===== src/rtl/mem_bus_arbiter_if.sv =====
// Bus bundle for mem_bus_arbiter: fetch port, data port and the shared downstream SRAM-like bus.
// master = arbiter view, slave = surrounding core/memory view.
interface mem_bus_arbiter_if #(
    parameter int unsigned ADDR_W = 32,
    parameter int unsigned DATA_W = 32
);
    localparam int unsigned STRB_W = DATA_W / 8;

    // Instruction-fetch port
    logic              inst_req;
    logic [ADDR_W-1:0] inst_addr;
    logic              inst_addr_ok;
    logic              inst_data_ok;
    logic [DATA_W-1:0] inst_rdata;

    // Data-access port
    logic              data_req;
    logic              data_wr;
    logic [1:0]        data_size;
    logic [ADDR_W-1:0] data_addr;
    logic [STRB_W-1:0] data_wstrb;
    logic [DATA_W-1:0] data_wdata;
    logic              data_addr_ok;
    logic              data_data_ok;
    logic [DATA_W-1:0] data_rdata;

    // Downstream memory bus
    logic              req;
    logic              wr;
    logic [1:0]        size;
    logic [ADDR_W-1:0] addr;
    logic [STRB_W-1:0] wstrb;
    logic [DATA_W-1:0] wdata;
    logic              addr_ok;
    logic              data_ok;
    logic [DATA_W-1:0] rdata;

    modport master (
        input  inst_req, inst_addr,
        output inst_addr_ok, inst_data_ok, inst_rdata,
        input  data_req, data_wr, data_size, data_addr, data_wstrb, data_wdata,
        output data_addr_ok, data_data_ok, data_rdata,
        output req, wr, size, addr, wstrb, wdata,
        input  addr_ok, data_ok, rdata
    );

    modport slave (
        output inst_req, inst_addr,
        input  inst_addr_ok, inst_data_ok, inst_rdata,
        output data_req, data_wr, data_size, data_addr, data_wstrb, data_wdata,
        input  data_addr_ok, data_data_ok, data_rdata,
        input  req, wr, size, addr, wstrb, wdata,
        output addr_ok, data_ok, rdata
    );
endinterface


===== src/rtl/mem_bus_arbiter.sv =====
// Shares one SRAM-like bus between the fetch and data ports, one outstanding transaction at a time.
// Define MEM_BUS_ARB_RR_EN for round-robin arbitration; default is fixed data-over-fetch priority.
module mem_bus_arbiter #(
    parameter int unsigned ADDR_W = 32,
    parameter int unsigned DATA_W = 32
) (
    input  logic              clk,
    input  logic              resetn,
    mem_bus_arbiter_if.master bus
);
    localparam int unsigned STRB_W = DATA_W / 8;

    localparam logic [1:0] ST_IDLE = 2'd0;
    localparam logic [1:0] ST_REQ  = 2'd1;
    localparam logic [1:0] ST_RESP = 2'd2;

    localparam logic OWN_INST = 1'b0;
    localparam logic OWN_DATA = 1'b1;

    logic [1:0]        state;
    logic [1:0]        state_nxt;
    logic              owner;
    logic              any_req_c;
    logic              pick_data_c;
    logic              grant_c;

    logic              wr_q;
    logic [1:0]        size_q;
    logic [ADDR_W-1:0] addr_q;
    logic [STRB_W-1:0] wstrb_q;
    logic [DATA_W-1:0] wdata_q;

    logic              inst_addr_ok_c;
    logic              data_addr_ok_c;
    logic              inst_data_ok_c;
    logic              data_data_ok_c;

    assign any_req_c = bus.inst_req | bus.data_req;
    assign grant_c   = (state == ST_IDLE) & any_req_c;

`ifdef MEM_BUS_ARB_RR_EN
    logic last_grant;

    // On a tie, whichever side did not win the previous grant goes first.
    assign pick_data_c = bus.data_req & (~bus.inst_req | (last_grant == OWN_INST));

    always_ff @(posedge clk) begin
        if (!resetn) begin
            last_grant <= OWN_INST;
        end else if (grant_c) begin
            last_grant <= pick_data_c;
        end
    end
`else
    assign pick_data_c = bus.data_req;
`endif

    // State register
    always_ff @(posedge clk) begin
        if (!resetn) begin
            state <= ST_IDLE;
        end else begin
            state <= state_nxt;
        end
    end

    // Next state and owner-routed handshakes; stray addr_ok/data_ok outside their phase are ignored.
    always_comb begin
        state_nxt      = state;
        inst_addr_ok_c = 1'b0;
        data_addr_ok_c = 1'b0;
        inst_data_ok_c = 1'b0;
        data_data_ok_c = 1'b0;
        case (state)
            ST_IDLE: begin
                if (any_req_c) begin
                    state_nxt = ST_REQ;
                end
            end
            ST_REQ: begin
                if (bus.addr_ok) begin
                    state_nxt      = ST_RESP;
                    inst_addr_ok_c = (owner == OWN_INST);
                    data_addr_ok_c = (owner == OWN_DATA);
                end
            end
            ST_RESP: begin
                if (bus.data_ok) begin
                    state_nxt      = ST_IDLE;
                    inst_data_ok_c = (owner == OWN_INST);
                    data_data_ok_c = (owner == OWN_DATA);
                end
            end
            default: begin
                state_nxt = ST_IDLE;
            end
        endcase
    end

    // Capture the winner's transaction at grant; held stable until the next grant.
    always_ff @(posedge clk) begin
        if (!resetn) begin
            owner   <= OWN_INST;
            wr_q    <= 1'b0;
            size_q  <= 2'd0;
            addr_q  <= '0;
            wstrb_q <= '0;
            wdata_q <= '0;
        end else if (grant_c) begin
            if (pick_data_c) begin
                owner   <= OWN_DATA;
                wr_q    <= bus.data_wr;
                size_q  <= bus.data_size;
                addr_q  <= bus.data_addr;
                wstrb_q <= bus.data_wr ? bus.data_wstrb : STRB_W'(0);
                wdata_q <= bus.data_wdata;
            end else begin
                owner   <= OWN_INST;
                wr_q    <= 1'b0;
                size_q  <= 2'd2;
                addr_q  <= bus.inst_addr;
                wstrb_q <= '0;
                wdata_q <= '0;
            end
        end
    end

    assign bus.req   = (state == ST_REQ);
    assign bus.wr    = wr_q;
    assign bus.size  = size_q;
    assign bus.addr  = addr_q;
    assign bus.wstrb = wstrb_q;
    assign bus.wdata = wdata_q;

    assign bus.inst_addr_ok = inst_addr_ok_c;
    assign bus.data_addr_ok = data_addr_ok_c;
    assign bus.inst_data_ok = inst_data_ok_c;
    assign bus.data_data_ok = data_data_ok_c;

    // Read data is mirrored to both ports; only the owner's data_ok qualifies it.
    assign bus.inst_rdata = bus.rdata;
    assign bus.data_rdata = bus.rdata;
endmodule


===== src/flat_wrapper.sv =====
// flat-port wrapper written by rule: the top's interface ports become plain ports
module mem_bus_arbiter_flat 
#(
    parameter int unsigned ADDR_W = 32,
    parameter int unsigned DATA_W = 32
)
  (clk, resetn, bus_inst_req, bus_inst_addr, bus_inst_addr_ok, bus_inst_data_ok, bus_inst_rdata, bus_data_req, bus_data_wr, bus_data_size, bus_data_addr, bus_data_wstrb, bus_data_wdata, bus_data_addr_ok, bus_data_data_ok, bus_data_rdata, bus_req, bus_wr, bus_size, bus_addr, bus_wstrb, bus_wdata, bus_addr_ok, bus_data_ok, bus_rdata);
  mem_bus_arbiter_if #(.ADDR_W(ADDR_W), .DATA_W(DATA_W)) bus_i ();
  input  logic clk;
  input  logic resetn;
  input wire logic [$bits(bus_i.inst_req)-1:0] bus_inst_req;
  input wire logic [$bits(bus_i.inst_addr)-1:0] bus_inst_addr;
  output wire logic [$bits(bus_i.inst_addr_ok)-1:0] bus_inst_addr_ok;
  output wire logic [$bits(bus_i.inst_data_ok)-1:0] bus_inst_data_ok;
  output wire logic [$bits(bus_i.inst_rdata)-1:0] bus_inst_rdata;
  input wire logic [$bits(bus_i.data_req)-1:0] bus_data_req;
  input wire logic [$bits(bus_i.data_wr)-1:0] bus_data_wr;
  input wire logic [$bits(bus_i.data_size)-1:0] bus_data_size;
  input wire logic [$bits(bus_i.data_addr)-1:0] bus_data_addr;
  input wire logic [$bits(bus_i.data_wstrb)-1:0] bus_data_wstrb;
  input wire logic [$bits(bus_i.data_wdata)-1:0] bus_data_wdata;
  output wire logic [$bits(bus_i.data_addr_ok)-1:0] bus_data_addr_ok;
  output wire logic [$bits(bus_i.data_data_ok)-1:0] bus_data_data_ok;
  output wire logic [$bits(bus_i.data_rdata)-1:0] bus_data_rdata;
  output wire logic [$bits(bus_i.req)-1:0] bus_req;
  output wire logic [$bits(bus_i.wr)-1:0] bus_wr;
  output wire logic [$bits(bus_i.size)-1:0] bus_size;
  output wire logic [$bits(bus_i.addr)-1:0] bus_addr;
  output wire logic [$bits(bus_i.wstrb)-1:0] bus_wstrb;
  output wire logic [$bits(bus_i.wdata)-1:0] bus_wdata;
  input wire logic [$bits(bus_i.addr_ok)-1:0] bus_addr_ok;
  input wire logic [$bits(bus_i.data_ok)-1:0] bus_data_ok;
  input wire logic [$bits(bus_i.rdata)-1:0] bus_rdata;
  assign bus_i.inst_req = bus_inst_req;
  assign bus_i.inst_addr = bus_inst_addr;
  assign bus_inst_addr_ok = bus_i.inst_addr_ok;
  assign bus_inst_data_ok = bus_i.inst_data_ok;
  assign bus_inst_rdata = bus_i.inst_rdata;
  assign bus_i.data_req = bus_data_req;
  assign bus_i.data_wr = bus_data_wr;
  assign bus_i.data_size = bus_data_size;
  assign bus_i.data_addr = bus_data_addr;
  assign bus_i.data_wstrb = bus_data_wstrb;
  assign bus_i.data_wdata = bus_data_wdata;
  assign bus_data_addr_ok = bus_i.data_addr_ok;
  assign bus_data_data_ok = bus_i.data_data_ok;
  assign bus_data_rdata = bus_i.data_rdata;
  assign bus_req = bus_i.req;
  assign bus_wr = bus_i.wr;
  assign bus_size = bus_i.size;
  assign bus_addr = bus_i.addr;
  assign bus_wstrb = bus_i.wstrb;
  assign bus_wdata = bus_i.wdata;
  assign bus_i.addr_ok = bus_addr_ok;
  assign bus_i.data_ok = bus_data_ok;
  assign bus_i.rdata = bus_rdata;
  mem_bus_arbiter #(.ADDR_W(ADDR_W), .DATA_W(DATA_W)) u_core (.clk(clk), .resetn(resetn), .bus(bus_i));
endmodule

===== config.mk =====
export PLATFORM = asap7
export DESIGN_NAME = mem_bus_arbiter_flat
export DESIGN_NICKNAME = d
export VERILOG_FILES = /design/src/rtl/mem_bus_arbiter_if.sv /design/src/rtl/mem_bus_arbiter.sv /design/src/flat_wrapper.sv
export SDC_FILE = /design/constraint.sdc
export NUM_CORES = 1
export LEC_CHECK = 0
export ABC_AREA = 0
export BUFFER_PORTS_ARGS = -buffer_cell BUFx2_ASAP7_75t_R
export CAP_MARGIN = 20
export CORE_MARGIN = 1.2
export CORE_UTILIZATION = 49
export CORNER = TC
export CTS_CLUSTER_DIAMETER = 5
export CTS_CLUSTER_SIZE = 40
export DETAILED_ROUTE_END_ITERATION = 12
export HOLD_SLACK_MARGIN = 5.0
export PLACE_DENSITY = 0.88
export SLEW_MARGIN = 15
export SYNTH_ARGS = -nofsm -noshare
export SYNTH_HDL_FRONTEND = slang
export SYNTH_SLANG_ARGS = --single-unit

===== constraint.sdc =====
# times in ps, capacitances in fF
create_clock -name clk -period 590 [get_ports clk]
set_input_delay 29.5 -clock clk [delete_from_list [all_inputs] [get_ports clk]]
set_output_delay 29.5 -clock clk [all_outputs]
set_load 2 [all_outputs]

==> impl_metrics.py, run 1 <==
metrics = {
    "placed_design": {
        "gp_congestion": 0.561,
        "numPortBuffers": 184,
        "dp_hpwl_um": 967,
        "place_inst": 672,
        "placed_area_um2": 66.5,
    },
    "floorplan": {
        "pin_count": 281,
        "rows": 39,
        "chipHeight_um": 13.3,
        "die_area_um2": 176,
        "die_x_um": 13.3,
        "coreArea_um2": 114,
        "initial_core_util_pct": 50.7,
    },
    "critical_path": {
        "reg2reg_from": "u_core.state[1]",
        "startpoint_type": "flop",
        "crit_arrival_ps": 398,
        "required_ps": 635,
        "rrSetupSlack_ps": 237,
        "critPathCaptureType": "flop",
        "path_max_fanout": 52,
        "r2r_cells": 4,
        "worst-setup-path-type": "flop to flop",
        "worstReg2RegEnd": "u_core.bus.addr[10]",
    },
    "cells_and_area": {
        "fin_nets": 821,
        "diodes": 0,
        "finish.instance_area_um2": 74.5,
        "area_delta_synth_final_pct": 29.0,
        "drive_above_1_share_pct": 52.1,
        "final_cell_count_no_fill": 763,
    },
    "timing": {
        "final.setup.tns_ps": 0,
        "fin_worst_skew_ps": 3.61,
        "setup_viol": 0,
        "hold_viol_final": 0,
        "clock.fmax_mhz": 2830,
        "post-route-period-util_pct": 59.8,
        "max_slew_margin_pct": 30.4,
        "slew_violations": 0,
        "tightest_slew_ps": 223,
        "min_period_ps": 353,
        "rsz0062_at_grt": "no",
    },
    "yosys": {
        "yosysUniqueCellTypes": 19,
        "ys_warn_count": 1,
        "synthCells": 500,
        "synth_area_um2": 57.7,
        "synth_seq_cells": 74,
        "seq_area_frac_synth_pct": 37.4,
        "syn_nets": 641,
        "avgSynthCellArea_um2": 0.115,
    },
    "pwr": {
        "leakage_nw": 61.5,
        "pwr-share-comb_pct": 26.0,
        "power.share.switching_pct": 28.5,
        "p_switching_mw": 0.119,
        "cellPowerDensity_nw_per_um2": 5580,
        "clockPowerShare_pct": 31.9,
        "p_int_mw": 0.297,
        "seqPwrFrac_pct": 42.1,
        "ir_worst_vdd_uv": 3520,
    },
    "global_route": {
        "overflow": 0,
        "gr-usage-all-layers_pct": 8.91,
        "grt_pass1_vias": 4490,
        "grt_pass1_wl_mm": 2.08,
        "grt_max_degree": 68,
    },
    "cts": {
        "numCtsBuffers": 9,
        "cts_setup_buffers": 0,
        "tritoncts": "done",
        "clk_latency_ps": 62,
        "cts_sinks": 74,
        "clk_pin_slew_ps": 24,
        "cts_max_level": 3,
        "clock-root-buffer": "BUFx4",
        "cts_buffer_depth": 2,
    },
    "route": {
        "wirelength_mm": 1.36,
        "drc": 0,
        "first_pass_iters": 4,
        "avgViaCountPerCell": 6.10,
        "drt_iter0_drc": 75,
        "routedWlPerCell_um": 1.79,
        "drt.antenna.violating_nets": 0,
        "vias": 4657,
    },
    "flow_run": {
        "drv_cap": 0,
    },
    "hold_path": {
        "holdPathEnd": "u_core.bus.addr[28]",
        "whs_path_depth": 4,
        "hp-start": "bus_data_addr[28]",
        "worstHoldPathType": "primary input to flop",
    },
    "status": {
        "status": "complete, no violations",
    },
}
## critical path, cell delays in order, from the launching register on
cell and delay, ps:
DFFHQNx1 75, OA211x2 122, OA211x2 84, BUFx2 22, AOI211x1 15
## cells in the final DEF, fill, tap and decap left out, drive strengths merged
cell type	n
AO32	4
INV	144
AND3	2
OA211	33
OR3	2
AND2	39
OA21	5
OAI21	1
NAND3	1
OAI22	33
DFFHQN	74
BUF	276
NOR2	4
AND4	2
AOI21	1
AOI211	32
NAND2	32
## registers in the layout, indices dropped and copies added, names as in the netlist
register	cells
u_core.bus.wr	1
u_core.state	2
u_core.bus.wdata	32
u_core.bus.wstrb	4
u_core.bus.size	2
u_core.bus.addr	32
u_core.owner	1
## power by group through the flow
stage | Clock, mW | Combinational (mW) | Sequential (mW)
floorplan | 0 | 0.0803 | 0.180
finish | 0.133 | 0.108 | 0.175
global placement | 0 | 0.0963 | 0.181
global route | 0.139 | 0.113 | 0.176
detailed placement | 0 | 0.0976 | 0.181
CTS | 0.134 | 0.102 | 0.175
## cell type report
type | instances | area (µm²)
fillers | 537 | 39.3
multi-input cells | 191 | 22.7
flip-flops and latches | 74 | 21.6
repair buffers | 263 | 19.2
inverters | 141 | 6.18
well taps | 78 | 2.27
clock buffers | 13 | 2.20
clock inverters | 3 | 0.248
## how the worst max path moves through the flow
stage	startpoint	to	slack [ps]	cells past startpoint
final	u_core.state[1]	u_core.bus.addr[10]	237	4
after global routing	u_core.state[1]	u_core.bus.addr[10]	224	4
after CTS	u_core.state[1]	u_core.owner	247	4
after detailed placement	u_core.state[1]	u_core.bus.wdata[22]	251	4
after global placement	u_core.state[1]	u_core.bus.wdata[31]	259	4
after floorplan	u_core.state[1]	u_core.bus.wdata[13]	354	6
## cells by family after synthesis
| logic type | count (synthesis) | synth area share [%] |
|---|---|---|
| and+or+nand+nor | 82 | 12.6 |
| buffers and inverters | 235 | 23.2 |
| AOI/OAI and AO/OA | 109 | 26.8 |
| DFF | 74 | 37.4 |
## through the flow
step	power [mW]	hold slack [ps]	setup WS [ps]	util (%)
global placement	0.277	58.1	259	58.5
detailed placement	0.279	57.7	251	58.5
CTS	0.412	5.02	247	63.2
finish	0.416	7.19	237	65.5
floorplan	0.260	42.3	354	-
global route	0.428	5.11	224	65.5
## routing by layer
layer / vias to the layer above / global-route usage [%] / wire length [µm]
M2: 2273 / 17.2 / 449
M5: 21 / 5.53 / 127
M7: - / 0 / 0
M1: 1852 / - / -
M4: 193 / 3.14 / 125
M6: 0 / 0.351 / 4
M3: 318 / 17.7 / 657
## synthesized netlist by cell type
| cell | instances | area share [%] |
|---|---|---|
| AND2x2 | 39 | 5.9 |
| AND3x1 | 2 | 0.30 |
| AND4x1 | 2 | 0.35 |
| AO32x1 | 4 | 0.81 |
| AOI211x1 | 32 | 9.7 |
| AOI21x1 | 1 | 0.20 |
| BUFx2 | 81 | 10 |
| BUFx3 | 10 | 1.5 |
| BUFx6f | 3 | 0.76 |
| DFFHQNx1 | 74 | 37 |
| INVx1 | 141 | 11 |
| NAND2x1 | 32 | 4.9 |
| NAND3x1 | 1 | 0.28 |
| NOR2x1 | 4 | 0.61 |
| OA211x2 | 33 | 6.7 |
| OA21x2 | 5 | 0.88 |
| OAI21x1 | 1 | 0.20 |
| OAI22x1 | 33 | 8.3 |
| OR3x1 | 2 | 0.30 |
## repair_timing
action,in CTS,in global routing
hold buffers,39,36
gates resized for setup,0,0
endpoints found under the hold margin,39,22
(Power assumes the default switching activity.)
==> inputs of run 2 (changes only) <==
--- a/config.mk
+++ b/config.mk
@@ -9,13 +9,13 @@
 export BUFFER_PORTS_ARGS = -buffer_cell BUFx2_ASAP7_75t_R
 export CAP_MARGIN = 20
 export CORE_MARGIN = 1.2
-export CORE_UTILIZATION = 49
+export CORE_UTILIZATION = 45
 export CORNER = TC
 export CTS_CLUSTER_DIAMETER = 5
 export CTS_CLUSTER_SIZE = 40
 export DETAILED_ROUTE_END_ITERATION = 12
 export HOLD_SLACK_MARGIN = 5.0
-export PLACE_DENSITY = 0.88
+export PLACE_DENSITY = 0.82
 export SLEW_MARGIN = 15
 export SYNTH_ARGS = -nofsm -noshare
 export SYNTH_HDL_FRONTEND = slang
==> constraint.sdc (replaced) <==
# times in ps, capacitances in fF
create_clock -name clk -period 350 [get_ports clk]
set_input_delay 17.5 -clock clk [delete_from_list [all_inputs] [get_ports clk]]
set_output_delay 17.5 -clock clk [all_outputs]
set_load 2 [all_outputs]
==> run 2 against run 1 <==
Fmax is 8.6% higher. Core utilization is 2.3 points lower. Clock power grew 33%. Sequential share of layout area shrank 1.5 points. Routed wire length rose by 1.8%.
==> impl_metrics.py, run 2 (synthesis results as in run 1) <==
metrics = {
    "cts": {
        "hold_buffers": 132,
        "numCtsBuffers": 9,
        "clk_pin_slew_ps": 24,
        "clock-root-buffer": "BUFx4",
        "cts_sinks": 74,
        "cts_buffer_depth": 2,
        "clk_latency_ps": 63,
        "cts_setup_buffers": 0,
        "cts_max_level": 3,
        "post_cts_resized": 0,
        "tritoncts": "done",
    },
    "timing": {
        "max_slew_margin_pct": 30.0,
        "setup_ws_ps": 24.7,
        "tightest_slew_ps": 224,
        "post-route-period-util_pct": 92.9,
        "setup_viol": 0,
        "slew_violations": 0,
        "min_period_ps": 325,
        "clock.fmax_mhz": 3070,
        "rsz0062_at_grt": "no",
        "final.setup.tns_ps": 0,
        "hold_viol_final": 0,
        "fin_worst_skew_ps": 4.22,
    },
    "floorplan": {
        "initial_core_util_pct": 46.4,
        "die_area_um2": 188,
        "die_x_um": 13.7,
        "coreArea_um2": 124,
        "pin_count": 281,
        "chipHeight_um": 13.7,
        "rows": 41,
    },
    "global_route": {
        "gr-usage-m3_pct": 18.6,
        "grt_pass1_wl_mm": 2.26,
        "grt_max_degree": 65,
        "busiest_layer": "M3",
        "gr-usage-all-layers_pct": 8.95,
        "use_m2_pct": 16.1,
        "grt_pass1_vias": 4978,
        "use_m4_pct": 3.04,
        "overflow": 0,
    },
    "pwr": {
        "cellPowerDensity_nw_per_um2": 8530,
        "pwr-share-comb_pct": 29.5,
        "seqPwrFrac_pct": 44.1,
        "power.share.switching_pct": 29.8,
        "p_int_mw": 0.471,
        "p_switching_mw": 0.200,
        "clockPowerShare_pct": 26.4,
        "ir_worst_vdd_uv": 4750,
        "leakage_nw": 65.4,
    },
    "critical_path": {
        "required_ps": 398,
        "worst-setup-path-type": "flop to flop",
        "slowest_delay_ps": 84,
        "crit_chain": "OA211x2, BUFx10, OA21x2, NOR2x1",
        "critPathCaptureType": "flop",
        "path_max_fanout": 37,
        "crit_family": "compound AO/OA/AOI/OAI gates",
        "critical_path_buf_inv_count": 1,
        "crit_arrival_ps": 374,
        "startpoint_type": "flop",
        "crit_slowest_cell": "OA211x2",
    },
    "status": {
        "status": "complete, no violations",
    },
    "cells_and_area": {
        "layout_common_cells": "BUFx2 (318), INVx1 (140), DFFHQNx1 (74)",
        "diodes": 0,
        "drive_above_1_share_pct": 56.0,
        "area_delta_synth_final_pct": 36.2,
        "mostFrequentLayoutCell": "BUFx2",
        "fin_nets": 881,
    },
    "route": {
        "routedWlPerCell_um": 1.68,
        "drt_iter0_drc": 98,
        "first_pass_iters": 4,
        "avgViaCountPerCell": 5.88,
        "drc": 0,
        "wirelength_mm": 1.39,
        "vias": 4859,
        "drt.antenna.violating_nets": 0,
    },
    "placed_design": {
        "gp_congestion": 0.572,
        "place_worst_setup_slack_ps": 58.6,
        "numPortBuffers": 184,
        "dp_hpwl_um": 975,
    },
    "flow_run": {
        "drv_cap": 0,
    },
    "hold_path": {
        "worstHoldPathType": "primary input to flop",
    },
}
run 2: final timing paths:
kind,endpoint,cells after the start,slack (ps),start
max reg2reg,u_core.owner,4,25,u_core.state[1]
min,u_core.bus.wdata[31],5,6,bus_data_wdata[31]
min reg2reg,u_core.bus.addr[1],1,58,u_core.bus.addr[1]
max,u_core.owner,4,25,u_core.state[1]
run 2: power by group through the flow:
stage | sequential, mW | combinational [mW] | clock (mW)
final | 0.296 | 0.198 | 0.177
after global routing | 0.297 | 0.208 | 0.188
after floorplan | 0.304 | 0.135 | 0
after CTS | 0.296 | 0.198 | 0.179
after global placement | 0.305 | 0.164 | 0
after detailed placement | 0.306 | 0.166 | 0
run 2: metrics by stage:
stage	instance area [µm²]	cells	power [mW]	hold slack, ps	util [%]
2_1_floorplan	57.7	500	0.439	30.3	-
3_3_place_gp	67.0	677	0.469	35.1	53.9
3_5_place_dp	67.0	677	0.472	35.1	53.9
4_1_cts	78.5	825	0.673	5.01	63.1
5_1_grt	78.6	827	0.692	5.12	63.2
6_report	78.6	827	0.670	6.34	63.2
run 2: worst register-to-register path, stage by stage (launching register included):
cell and delay [ps]:
DFFHQNx1 75, OA211x2 84, BUFx10 65, OA21x2 77, NOR2x1 11
run 2: metal layers:
| metal | up-vias | share of wire (%) | routed length (µm) |
|---|---|---|---|
| M4 | 194 | 8.9 | 123 |
| M1 | 1972 | - | - |
| M6 | 0 | 0.29 | 4 |
| M7 | - | 0 | 0 |
| M3 | 304 | 49 | 678 |
| M5 | 24 | 10 | 143 |
| M2 | 2365 | 32 | 440 |
run 2: layout make-up:
cell class / instances / area (µm²)
Clock buffer: 14 / 1.68
Clock inverter: 2 / 0.175
Fill cell: 567 / 45.7
Inverter: 141 / 6.18
Multi-Input combinational cell: 191 / 22.7
Sequential cell: 74 / 21.6
Tap cell: 82 / 2.39
Timing Repair Buffer: 323 / 23.9
==> inputs of run 3 (changes only) <==
--- a/config.mk
+++ b/config.mk
@@ -6,6 +6,7 @@
 export NUM_CORES = 1
 export LEC_CHECK = 0
 export ABC_AREA = 0
+export ABC_CLOCK_PERIOD_IN_PS = 350
 export BUFFER_PORTS_ARGS = -buffer_cell BUFx2_ASAP7_75t_R
 export CAP_MARGIN = 20
 export CORE_MARGIN = 1.2
@@ -15,7 +16,7 @@
 export CTS_CLUSTER_SIZE = 40
 export DETAILED_ROUTE_END_ITERATION = 12
 export HOLD_SLACK_MARGIN = 5.0
-export PLACE_DENSITY = 0.82
+export PLACE_DENSITY = 0.84
 export SLEW_MARGIN = 15
 export SYNTH_ARGS = -nofsm -noshare
 export SYNTH_HDL_FRONTEND = slang
==> run 3 against run 2 <==
Die area stayed put. Register-to-register slack better by 22 ps. Sequential share of layout area down 0.43 points. Critical endpoint is now u_core.bus.addr[31]. Design area rose by 1.6%. Largest power group unchanged. Largest cell class unchanged.
==> impl_metrics.py, run 3 (synthesis results as in run 1) <==
metrics = {
    "status": {
        "status": "complete, no violations",
    },
    "route": {
        "routedWlPerCell_um": 1.77,
        "vias": 5046,
        "drt.antenna.violating_nets": 0,
        "first_pass_iters": 4,
        "drc": 0,
        "wirelength_mm": 1.49,
        "drt_iter0_drc": 104,
        "avgViaCountPerCell": 5.98,
    },
    "floorplan": {
        "rows": 41,
        "coreArea_um2": 124,
        "die_x_um": 13.7,
        "die_area_um2": 188,
        "pin_count": 281,
        "chipHeight_um": 13.7,
        "initial_core_util_pct": 46.4,
    },
    "critical_path": {
        "worst-setup-path-type": "flop to flop",
        "required_ps": 396,
        "r2r_cells": 5,
        "startpoint_type": "flop",
        "path_max_fanout": 27,
        "crit_arrival_ps": 349,
        "critPathCaptureType": "flop",
    },
    "timing": {
        "post-route-period-util_pct": 86.6,
        "tightest_slew_ps": 193,
        "fin_worst_skew_ps": 3.96,
        "setup_ws_ps": 46.9,
        "rsz0062_at_grt": "no",
        "slew_violations": 0,
        "setup_viol": 0,
        "whs_ps": 8.65,
        "min_period_ps": 303,
        "hold_viol_final": 0,
        "final.setup.tns_ps": 0,
        "max_slew_margin_pct": 39.6,
        "clock.fmax_mhz": 3300,
    },
    "cells_and_area": {
        "drive_above_1_share_pct": 57.0,
        "fillCellCount": 578,
        "fin_util_pct": 64.2,
        "layout_common_cells": "BUFx2 (334), INVx1 (140), DFFHQNx1 (74)",
        "area_delta_synth_final_pct": 38.4,
        "mostFrequentLayoutCell": "BUFx2",
        "diodes": 0,
        "fin_nets": 899,
    },
    "hold_path": {
        "whs_path_depth": 5,
        "worstHoldPathType": "primary input to flop",
    },
    "placed_design": {
        "place_worst_setup_slack_ps": 75.0,
        "dp_hpwl_mm": 1.01,
        "gp_congestion": 0.526,
        "numPortBuffers": 184,
    },
    "cts": {
        "cts_max_level": 3,
        "clock-root-buffer": "BUFx4",
        "cts_buffer_depth": 2,
        "tritoncts": "done",
        "clk_latency_ps": 63,
        "numCtsBuffers": 9,
        "cts_sinks": 74,
        "clk_pin_slew_ps": 25,
    },
    "pwr": {
        "ir_worst_vdd_uv": 5070,
        "power_mw": 0.675,
        "cellPowerDensity_nw_per_um2": 8450,
        "leakage_nw": 67.2,
    },
    "global_route": {
        "overflow": 0,
        "grt_pass1_vias": 5069,
        "grt_pass1_wl_mm": 2.37,
        "grt_max_degree": 67,
        "gr-usage-all-layers_pct": 9.51,
    },
    "flow_run": {
        "drv_cap": 0,
    },
}
[run 3: changes by cell type in the layout (fill, tap and decap cells not counted)]
cell	change
BUFx6f	+1
BUFx4f	-3
INVx3	-1
INVx5	+1
BUFx3	+3
BUFx2	+16
[run 3: where the power goes]
group          switching (mW)  leakage [nW]  internal [mW]
registers              0.0162          16.6          0.280
clock network          0.0880          2.32         0.0883
logic                  0.0973          48.3          0.105
[run 3: final timing paths]
check / start / to / slack, ps
max: u_core.state[1] / u_core.bus.addr[31] / 47
min: bus_data_wdata[13] / u_core.bus.wdata[13] / 9
max reg2reg: u_core.state[1] / u_core.bus.addr[31] / 47
min reg2reg: u_core.bus.addr[20] / u_core.bus.addr[20] / 58
[run 3: repair_timing]
item | CTS | global route
hold buffers | 140 | 9
gates resized for setup | 0 | 0
endpoints found under the hold margin | 73 | 7
setup buffers | 0 | 0
[run 3: routing by layer]
metal	vias up	GRT usage, %	part of all wire, %	wire length (µm)
M1	2007	-	-	-
M2	2477	17.4	32	470
M3	350	19.4	48	721
M4	180	3.77	10	155
M5	32	5.83	9.4	140
M6	0	0.390	0.34	5
M7	-	0	0	0
[run 3: per-stage QoR]
step / area (µm²) / std cells
2_1_floorplan: 57.7 / 500
3_3_place_gp: 67.2 / 680
3_5_place_dp: 67.2 / 680
4_1_cts: 79.2 / 835
5_1_grt: 79.9 / 844
6_report: 79.9 / 844
[run 3: layout make-up]
type / instances / area [µm²] / area share [%]
sequential: 74 / 21.6 / 27.0
inverter: 141 / 6.18 / 7.74
tap: 82 / 2.39 / 2.99
clock inverter: 2 / 0.204 / 0.256
clock buffer: 13 / 1.60 / 2.01
timing repair buffer: 341 / 25.2 / 31.5
multi-input combinational: 191 / 22.7 / 28.5
[run 3: critical path, stage by stage (launching register included)]
cell,delay [ps]
DFFHQNx1,75
OA211x2,84
BUFx6f,45
OA211x2,44
BUFx2,21
AOI211x1,14
